### config.mk
export PLATFORM = asap7
export DESIGN_NAME = shader_fu_arbiter
export DESIGN_NICKNAME = d
export VERILOG_FILES = /design/src/rtl/shader_pkg.sv /design/src/rtl/shader_rr_pick.sv /design/src/rtl/shader_fu_arbiter.sv
export SDC_FILE = /design/constraint.sdc
export NUM_CORES = 1
export LEC_CHECK = 0
export BUFFER_PORTS_ARGS = -buffer_cell BUFx4_ASAP7_75t_R
export CAP_MARGIN = 20
export CORE_AREA = 1 1 10.7 9.9
export CORNER = WC
export CTS_BUF_LIST = BUFx2_ASAP7_75t_R BUFx4_ASAP7_75t_R BUFx8_ASAP7_75t_R
export DETAILED_ROUTE_END_ITERATION = 7
export DIE_AREA = 0 0 11.7 10.9
export PLACE_DENSITY = 0.85
export SLEW_MARGIN = 20
export SYNTH_ARGS = -nofsm -noshare
export SYNTH_HDL_FRONTEND = slang
export SYNTH_SLANG_ARGS = --single-unit
### constraint.sdc
# times in ps, capacitances in fF
create_clock -name clk100 -period 750 [get_ports clk100]
set_input_delay 37.5 -clock clk100 [delete_from_list [all_inputs] [get_ports clk100]]
set_output_delay 37.5 -clock clk100 [all_outputs]
set_load 10 [all_outputs]
### src/rtl/shader_pkg.sv
// Shared constants and types for the shader exp/log function-unit arbiter.
package shader_pkg;

    localparam int DATA_W_DEF  = 16;
    localparam int TIMEOUT_DEF = 64;
    localparam int TMR_W_DEF   = 7;

    localparam logic OP_EXP = 1'b0;
    localparam logic OP_LN  = 1'b1;

    typedef enum logic [1:0] {
        ST_IDLE  = 2'd0,
        ST_ISSUE = 2'd1,
        ST_WAIT  = 2'd2,
        ST_RESP  = 2'd3
    } state_t;

endpackage

### src/rtl/shader_rr_pick.sv
// Two-way grant picker: fixed priority (req0 first) or round-robin against last_grant.
module shader_rr_pick (
    input  logic [1:0] valid,
    input  logic       last_grant,
    input  logic       mode_fixed,
    output logic [1:0] grant
);

    always_comb begin
        grant = 2'b00;
        if (mode_fixed) begin
            grant[0] = valid[0];
            grant[1] = valid[1] & ~valid[0];
        end else if (valid == 2'b11) begin
            // On a tie the requester that did not win last time goes next.
            grant[0] = last_grant;
            grant[1] = ~last_grant;
        end else begin
            grant = valid;
        end
    end

endmodule

### src/rtl/shader_fu_arbiter.sv
// Shares one iterative exp/ln unit between the colour (req0) and intensity (req1) paths,
// with a completion timeout and result routing back to the issuing requester.
module shader_fu_arbiter
    import shader_pkg::*;
#(
    parameter int DATA_W  = DATA_W_DEF,
    parameter int TIMEOUT = TIMEOUT_DEF,
    parameter int TMR_W   = TMR_W_DEF
) (
    input  logic              clk100,
    input  logic              rst_n,
    input  logic              mode_fixed,
    input  logic              req0_valid,
    input  logic              req0_op,
    input  logic [DATA_W-1:0] req0_arg,
    output logic              req0_ready,
    input  logic              req1_valid,
    input  logic              req1_op,
    input  logic [DATA_W-1:0] req1_arg,
    output logic              req1_ready,
    output logic              fu_start,
    output logic              fu_op,
    output logic [DATA_W-1:0] fu_arg,
    input  logic              fu_done,
    input  logic [DATA_W-1:0] fu_result,
    output logic              rsp0_valid,
    output logic              rsp1_valid,
    output logic [DATA_W-1:0] rsp_data,
    output logic              rsp_err,
    output logic              busy
);

    localparam logic [TMR_W-1:0] TMR_LAST = TMR_W'(TIMEOUT - 1);

    state_t           state;
    logic [TMR_W-1:0] timer;
    logic             last_grant;
    logic             owner;
    logic [1:0]       grant;
    logic             idle;

    shader_rr_pick u_pick (
        .valid      ({req1_valid, req0_valid}),
        .last_grant (last_grant),
        .mode_fixed (mode_fixed),
        .grant      (grant)
    );

    assign idle = (state == ST_IDLE);

    // Gated by rst_n so the strobes stay low while reset is held.
    assign req0_ready = rst_n & idle & grant[0];
    assign req1_ready = rst_n & idle & grant[1];

    always_ff @(posedge clk100 or negedge rst_n) begin
        if (!rst_n) begin
            state      <= ST_IDLE;
            timer      <= '0;
            last_grant <= 1'b1;
            owner      <= 1'b0;
            fu_start   <= 1'b0;
            fu_op      <= 1'b0;
            fu_arg     <= '0;
            rsp0_valid <= 1'b0;
            rsp1_valid <= 1'b0;
            rsp_data   <= '0;
            rsp_err    <= 1'b0;
            busy       <= 1'b0;
        end else begin
            fu_start   <= 1'b0;
            rsp0_valid <= 1'b0;
            rsp1_valid <= 1'b0;
            case (state)
                ST_IDLE: begin
                    if (grant[0]) begin
                        owner    <= 1'b0;
                        fu_op    <= req0_op;
                        fu_arg   <= req0_arg;
                        fu_start <= 1'b1;
                        busy     <= 1'b1;
                        state    <= ST_ISSUE;
                    end else if (grant[1]) begin
                        owner    <= 1'b1;
                        fu_op    <= req1_op;
                        fu_arg   <= req1_arg;
                        fu_start <= 1'b1;
                        busy     <= 1'b1;
                        state    <= ST_ISSUE;
                    end
                end
                ST_ISSUE: begin
                    timer <= '0;
                    state <= ST_WAIT;
                end
                ST_WAIT: begin
                    timer <= timer + 1'b1;
                    // A completion on the final timeout cycle still counts as success.
                    if (fu_done) begin
                        rsp_data   <= fu_result;
                        rsp_err    <= 1'b0;
                        rsp0_valid <= ~owner;
                        rsp1_valid <= owner;
                        state      <= ST_RESP;
                    end else if (timer == TMR_LAST) begin
                        rsp_data   <= '0;
                        rsp_err    <= 1'b1;
                        rsp0_valid <= ~owner;
                        rsp1_valid <= owner;
                        state      <= ST_RESP;
                    end
                end
                ST_RESP: begin
                    last_grant <= owner;
                    busy       <= 1'b0;
                    state      <= ST_IDLE;
                end
                default: begin
                    busy  <= 1'b0;
                    state <= ST_IDLE;
                end
            endcase
        end
    end

endmodule

==> out/qor.yml, run 1 <==
run_status:
  status: "complete, no violations"
clock_tree:
  cts_buffer_depth: 2
  cts_tree: "built"
  clk_pin_slew_worst_paths_ps: 68
  clk_latency_ps: 85
  root_buffer: "BUFx2"
  cts_resized: 0
  htree_levels: 2
  numCtsBuffers: 5
  cts.sinks: 49
final_layout:
  syn_to_final_growth_pct: 36.2
  fin_area_um2: 51.1
  final_util: 0.612
  drive_gt1_frac: 0.432
  finalNonFillerCells: 476
  insertedDiodeCount: 0
  fin_nets: 467
  fill_cells: 411
power_and_ir_drop:
  switching_share: 0.478
  p_per_area_mw_per_mm2: 7220
  power_leakage_nw: 504
  p_switching_mw: 0.176
  seqPwrFrac: 0.310
  p_clk_frac: 0.079
  finalPower_mw: 0.369
  vdd_ir_drop_max_mv: 2.40
  p_int_mw: 0.192
  p_comb_frac: 0.611
setup_path:
  slowest_stage: "DFFASRHQNx1"
  r2r_setup_slack_ps: 191
  cp-end-kind: "flip-flop"
  cp.required_ps: 809
  crit_type: "reg2reg"
  cp.arrival_ps: 617
  cpPeakStageDelay_ps: 155
  crit_chain: "INVx1 > OR5x1 > OR4x1 > NAND3x1"
  worstSetupStartpointType: "flip-flop"
  path_max_fanout: 20
grt:
  grt_pass1_wl_um: 1280
  gr-total-overflow: 0
  grt_max_degree: 45
  grt_usage: 0.0769
  grt_pass1_vias: 2855
placement:
  hpwl_um: 586
  place_inst: 441
  dp_worst_setup_slack_ps: 202
  gp_congestion: 0.522
  io_buffer_count: 95
  placed_area_um2: 48.5
drt:
  first_iter_violations: 53
  via_per_inst: 6.16
  vias: 2931
  ant_nets: 0
  wl_m4_um: 85
  dr.pass1.iters: 4
  routed_wirelength_um: 807
  drt_drc_violations_left: 0
  post_drt_wl_per_cell_um: 1.70
  route.m3.wl_um: 376
  route.layer.m2.wl_um: 274
die:
  die_h_um: 10.9
  rows: 32
  die_x_um: 11.7
  dieArea_um2: 128
  core_um2: 83.5
  io_pins: 96
  start_util: 0.450
flow_run:
  cap_violations: 0
timing:
  rsz0062_at_grt: "no"
  final-max-slew-violation-count: 0
  fmax_mhz: 1790
  tns_ps: 0
  setup_viol: 0
  fin_crit_sh: 0.745
  maxSlewHeadroom: 0.278
  fin_hold_ws_ps: 8.94
  worst_pin_slew_ps: 231
  fin_ws_ps: 191
  finalHoldViolCount: 0
  period_needed_ps: 559
  finClkSkew_ps: 9.36
synthesis:
  yosysTopAreaCellShare: 0.495
  yosysSeqAreaShare: 0.495
  postSynthCellCount: 267
  synth_top_area_cell: "DFFASRHQNx1"
  synthesis.area_um2: 37.5
  async_reset_ff_frac: 1.00
  synth-seq-cells: 49
  ys_types: 29
  postSynthAreaPerCell_um2: 0.141
  yosys-top-cells-area: "DFFASRHQNx1 (49%), OR3x1 (8.2%), AO22x2 (6.2%)"
  synth_common_cells: "INVx1 (53), DFFASRHQNx1 (49), OR3x1 (35)"
  synthFlopType: "DFFASRHQNx1"
  ys_warn_count: 1
  post-synth-top-count-cell: "INVx1"
worst_hold_path:
  hold_path_class: "in2reg"
critical path: cells and delay by family (launching register included):
kind	cells	cell delay, ps
simple gates	3	315
flops	1	155
buf+inv	1	55
power groups by stage:
| stage | sequential, mW | combinational, mW | clock [mW] |
|---|---|---|---|
| 6_report | 0.115 | 0.225 | 0.0292 |
| 5_1_grt | 0.116 | 0.233 | 0.0313 |
| 4_1_cts | 0.115 | 0.226 | 0.0294 |
| 3_5_place_dp | 0.116 | 0.224 | 0 |
| 3_3_place_gp | 0.116 | 0.221 | 0 |
| 2_1_floorplan | 0.111 | 0.192 | 0 |
registers in the layout (all words and copies together), names as in the netlist:
| register | flops |
|---|---|
| busy | 1 |
| fu_arg | 16 |
| fu_op | 1 |
| fu_start | 1 |
| last_grant | 1 |
| owner | 1 |
| rsp0_valid | 1 |
| rsp1_valid | 1 |
| rsp_data | 16 |
| rsp_err | 1 |
| state | 2 |
| timer | 7 |
final cells by class:
class,instances,area [um^2],area share
sequential,49,18.6,0.363
multi-input combinational,129,13.7,0.268
timing repair buffer,124,11.8,0.231
inverter,53,2.32,0.0453
tie,49,2.14,0.0419
tap,64,1.87,0.0365
clock buffer,6,0.539,0.0106
clock inverter,2,0.160,0.00314
kinds of logic (layout without fill, tap and decap cells):
group                     Yosys count  after routing  synth area share
xor gates and xnor gates            3              3            0.0128
DFF                                49             49             0.495
AOI/OAI and AO/OA                  54             54             0.181
and+or+nand+nor                    72             72             0.172
other                               1             49           0.00117
buffers and inverters              88            185             0.139
placed cells by master (no fill, tap or decap), types with 2 or more instances in the layout:
cell type / instances
INVx1: 53
DFFASRHQNx1: 49
BUFx2: 34
OR2x2: 2
AO22x2: 16
OAI21x1: 2
AND2x2: 2
BUFx4: 95
AO32x1: 2
TIEHIx1: 49
AND3x1: 5
NAND2x1: 3
AND4x1: 2
OA211x2: 20
AOI21x1: 3
NOR2x1: 20
OR3x1: 35
AO21x1: 7
XOR2x2: 2
metal layers:
| layer | vias up | part of all wire | global-route usage |
|---|---|---|---|
| M5 | 0 | 0.087 | 0.0443 |
| M1 | 1097 | - | - |
| M4 | 67 | 0.11 | 0.0247 |
| M6 | 0 | 0 | 0 |
| M7 | - | 0 | 0 |
| M3 | 229 | 0.47 | 0.143 |
| M2 | 1538 | 0.34 | 0.168 |
repair_timing:
item | in CTS | in global routing
hold endpoints to repair | 65 | 8
setup buffers | 0 | 0
hold buffers | 19 | 8
final timing paths:
check / from / to / cells after the start
max: state[0]$_DFFE_PN0P_ / state[0]$_DFFE_PN0P_ / 4
min: fu_result[6] / rsp_data[6]$_DFFE_PN0P_ / 3
max reg2reg: state[0]$_DFFE_PN0P_ / state[0]$_DFFE_PN0P_ / 4
min reg2reg: busy$_DFFE_PN0P_ / busy$_DFFE_PN0P_ / 1
max in group asynchronous: rst_n / busy$_DFFE_PN0P_ / 4
min in group asynchronous: rst_n / fu_arg[13]$_DFFE_PN0P_ / 3
Power figures use the tool's default switching activity.
==> run 2: changes to the inputs <==
==> constraint.sdc (replaced) <==
# times in ps, capacitances in fF
create_clock -name clk100 -period 530 [get_ports clk100]
set_input_delay 26.5 -clock clk100 [delete_from_list [all_inputs] [get_ports clk100]]
set_output_delay 26.5 -clock clk100 [all_outputs]
set_load 10 [all_outputs]
==> out/qor.yml, run 2 (synthesis results as in run 1) <==
worst_hold_path:
  hold_path_class: "in2reg"
clock_tree:
  cts_buffer_depth: 2  # unchanged
  cts_setup_buffers: 0  # unchanged
  postCtsHoldBufs: 26  # +7
  cts.sinks: 49  # unchanged
  clk_pin_slew_worst_paths_ps: 64  # -3 ps
  htree_levels: 2  # unchanged
  clk_latency_ps: 82  # -3 ps
  numCtsBuffers: 5  # unchanged
  cts_tree: "built"
  root_buffer: "BUFx2"
setup_path:
  cpPeakStageDelay_ps: 129  # -26 ps
  cpLargestDelayFamily: "simple AND/OR/NAND/NOR gates"
  crit_cells: 5  # +1
  cp-endpoint: "rsp_data[0]$_DFFE_PN0P_"
  r2r_setup_slack_ps: 50  # -141 ps
  path_max_fanout: 11  # -45%
  worstSetupStartpointType: "flip-flop"
  crit_chain: "OR2x2 > OR5x1 > OR4x1 > BUFx3 > AO22x2"
  r2r-start: "timer[0]$_DFFE_PN0P_"
  cp-end-kind: "flip-flop"
  cp.required_ps: 609  # -199 ps
  crit_type: "reg2reg"
  r2r_end: "rsp_data[0]$_DFFE_PN0P_"
  slowest_stage: "DFFASRHQNx1"
  cp.arrival_ps: 559  # -59 ps
  path_buf_inv: 1  # unchanged
  crit_start: "timer[0]$_DFFE_PN0P_"
  rr_worst_depth: 5  # +1
drt:
  post_drt_wl_per_cell_um: 1.64  # -3.3%
  via_per_inst: 6.02  # -2.2%
  ant_nets: 0  # unchanged
  dr.pass1.iters: 4  # unchanged
  drt_drc_violations_left: 0  # unchanged
  vias: 2932  # +0.034%
  first_iter_violations: 59  # +11%
  route.layer.m2.wl_um: 266  # -2.9%
  route.m3.wl_um: 373  # -0.80%
  routed_wirelength_um: 798  # -1.1%
  wl_m4_um: 96  # +13%
timing:
  fmax_mhz: 2090  # +17%
  finClkSkew_ps: 9.05  # -0.313 ps
  final-max-slew-violation-count: 0  # unchanged
  period_needed_ps: 480  # -79.2 ps
  worst_pin_slew_ps: 184  # -47.1 ps
  tns_ps: 0  # unchanged
  rsz0062_at_grt: "no"
  maxSlewHeadroom: 0.425  # +0.147
  finalHoldViolCount: 0  # unchanged
  fin_crit_sh: 0.905  # +0.160
  setup_viol: 0  # unchanged
placement:
  gp_congestion: 0.499  # -4.3%
  io_buffer_count: 95  # unchanged
  hpwl_um: 577  # -1.6%
final_layout:
  drive_gt1_frac: 0.447  # +0.0148
  final_util: 0.623  # +0.0108
  layout_commonest_cell: "BUFx4"
  syn_to_final_growth_pct: 38.6
  mostFrequentLayoutCells: "BUFx4 (95), INVx1 (53), DFFASRHQNx1 (49), TIEHIx1 (49), BUFx2 (43)"
  fin_nets: 480  # +2.8%
  largest_registers: "fu_arg (16), rsp_data (16), timer (7)"
  insertedDiodeCount: 0  # unchanged
die:
  core_um2: 83.5  # unchanged
  io_pins: 96  # unchanged
  dieArea_um2: 128  # unchanged
  die_h_um: 10.9  # unchanged
  die_x_um: 11.7  # unchanged
  rows: 32  # unchanged
  start_util: 0.450  # unchanged
grt:
  grt_pass1_vias: 2809  # -1.6%
  grt_usage: 0.0757  # -0.00120
  gr-total-overflow: 0  # unchanged
  grt_pass1_wl_um: 1270  # -1.0%
  grt_max_degree: 49  # +8.9%
flow_run:
  cap_violations: 0  # unchanged
power_and_ir_drop:
  power_leakage_nw: 520  # +3.1%
  p_per_area_mw_per_mm2: 9920  # +37%
  vdd_ir_drop_max_mv: 3.99  # +66%
run_status:
  status: "complete, no violations"
## run 2: cell types whose count changed in the layout (fill, tap and decap cells not counted), sizes merged
cell | previous run | this run
INV | 55 | 54
BUF | 130 | 142
## run 2: metal layers
layer / GRT usage / vias up / share of wire
M1: - / 1121 / -
M2: 0.169 / 1537 / 0.33
M3: 0.141 / 210 / 0.47
M4: 0.0263 / 64 / 0.12
M5: 0.0379 / 0 / 0.078
M6: 0 / 0 / 0
M7: 0 / - / 0
## run 2: area by class of cell
cell class	instances	area, um^2
tap	64	1.87
fill	412	31.5
inverter	53	2.32
multi-input combinational	129	13.7
clock buffer	5	0.365
timing repair buffer	137	13.0
tie	49	2.14
clock inverter	1	0.0583
sequential	49	18.6
## run 2: per-stage QoR
step           hold slack, ps  power [mW]  setup slack (ps)  cell area [um^2]  cells
2_1_floorplan           -16.3       0.428              94.1              39.6    315
3_3_place_gp             73.3       0.478              63.0              48.8    444
3_5_place_dp             75.0       0.482              60.5              48.8    444
4_1_cts                0.0693       0.517              49.6              51.2    476
5_1_grt                  8.79       0.533              29.7              52.0    487
6_report                 15.9       0.516              50.5              52.0    487
## run 2: worst min-delay path by stage
| stage | slack [ps] | from | cells after the start | end |
|---|---|---|---|---|
| finish | 16 | req0_valid | 3 | busy$_DFFE_PN0P_ |
| global route | 9 | rst_n | 5 | last_grant$_DFFE_PN1P_ |
| CTS | 0.07 | fu_result[8] | 3 | rsp_data[8]$_DFFE_PN0P_ |
| detailed placement | 75 | rst_n | 1 | fu_arg[9]$_DFFE_PN0P_ |
| global placement | 73 | rst_n | 1 | fu_arg[9]$_DFFE_PN0P_ |
| floorplan | -16 | rst_n | 0 | last_grant$_DFFE_PN1P_ |
## run 2: power by group
| part | internal [mW] | switching (mW) | leakage, nW | total (mW) |
|---|---|---|---|---|
| Sequential | 0.136 | 0.0229 | 116 | 0.159 |
| Clock | 0.00806 | 0.0251 | 5.42 | 0.0331 |
| Combinational | 0.125 | 0.199 | 398 | 0.325 |
## run 2: tightest hold or removal path, cell delays in order
cell and delay, ps:
BUFx4 36, OAI21x1 51, OAI21x1 18
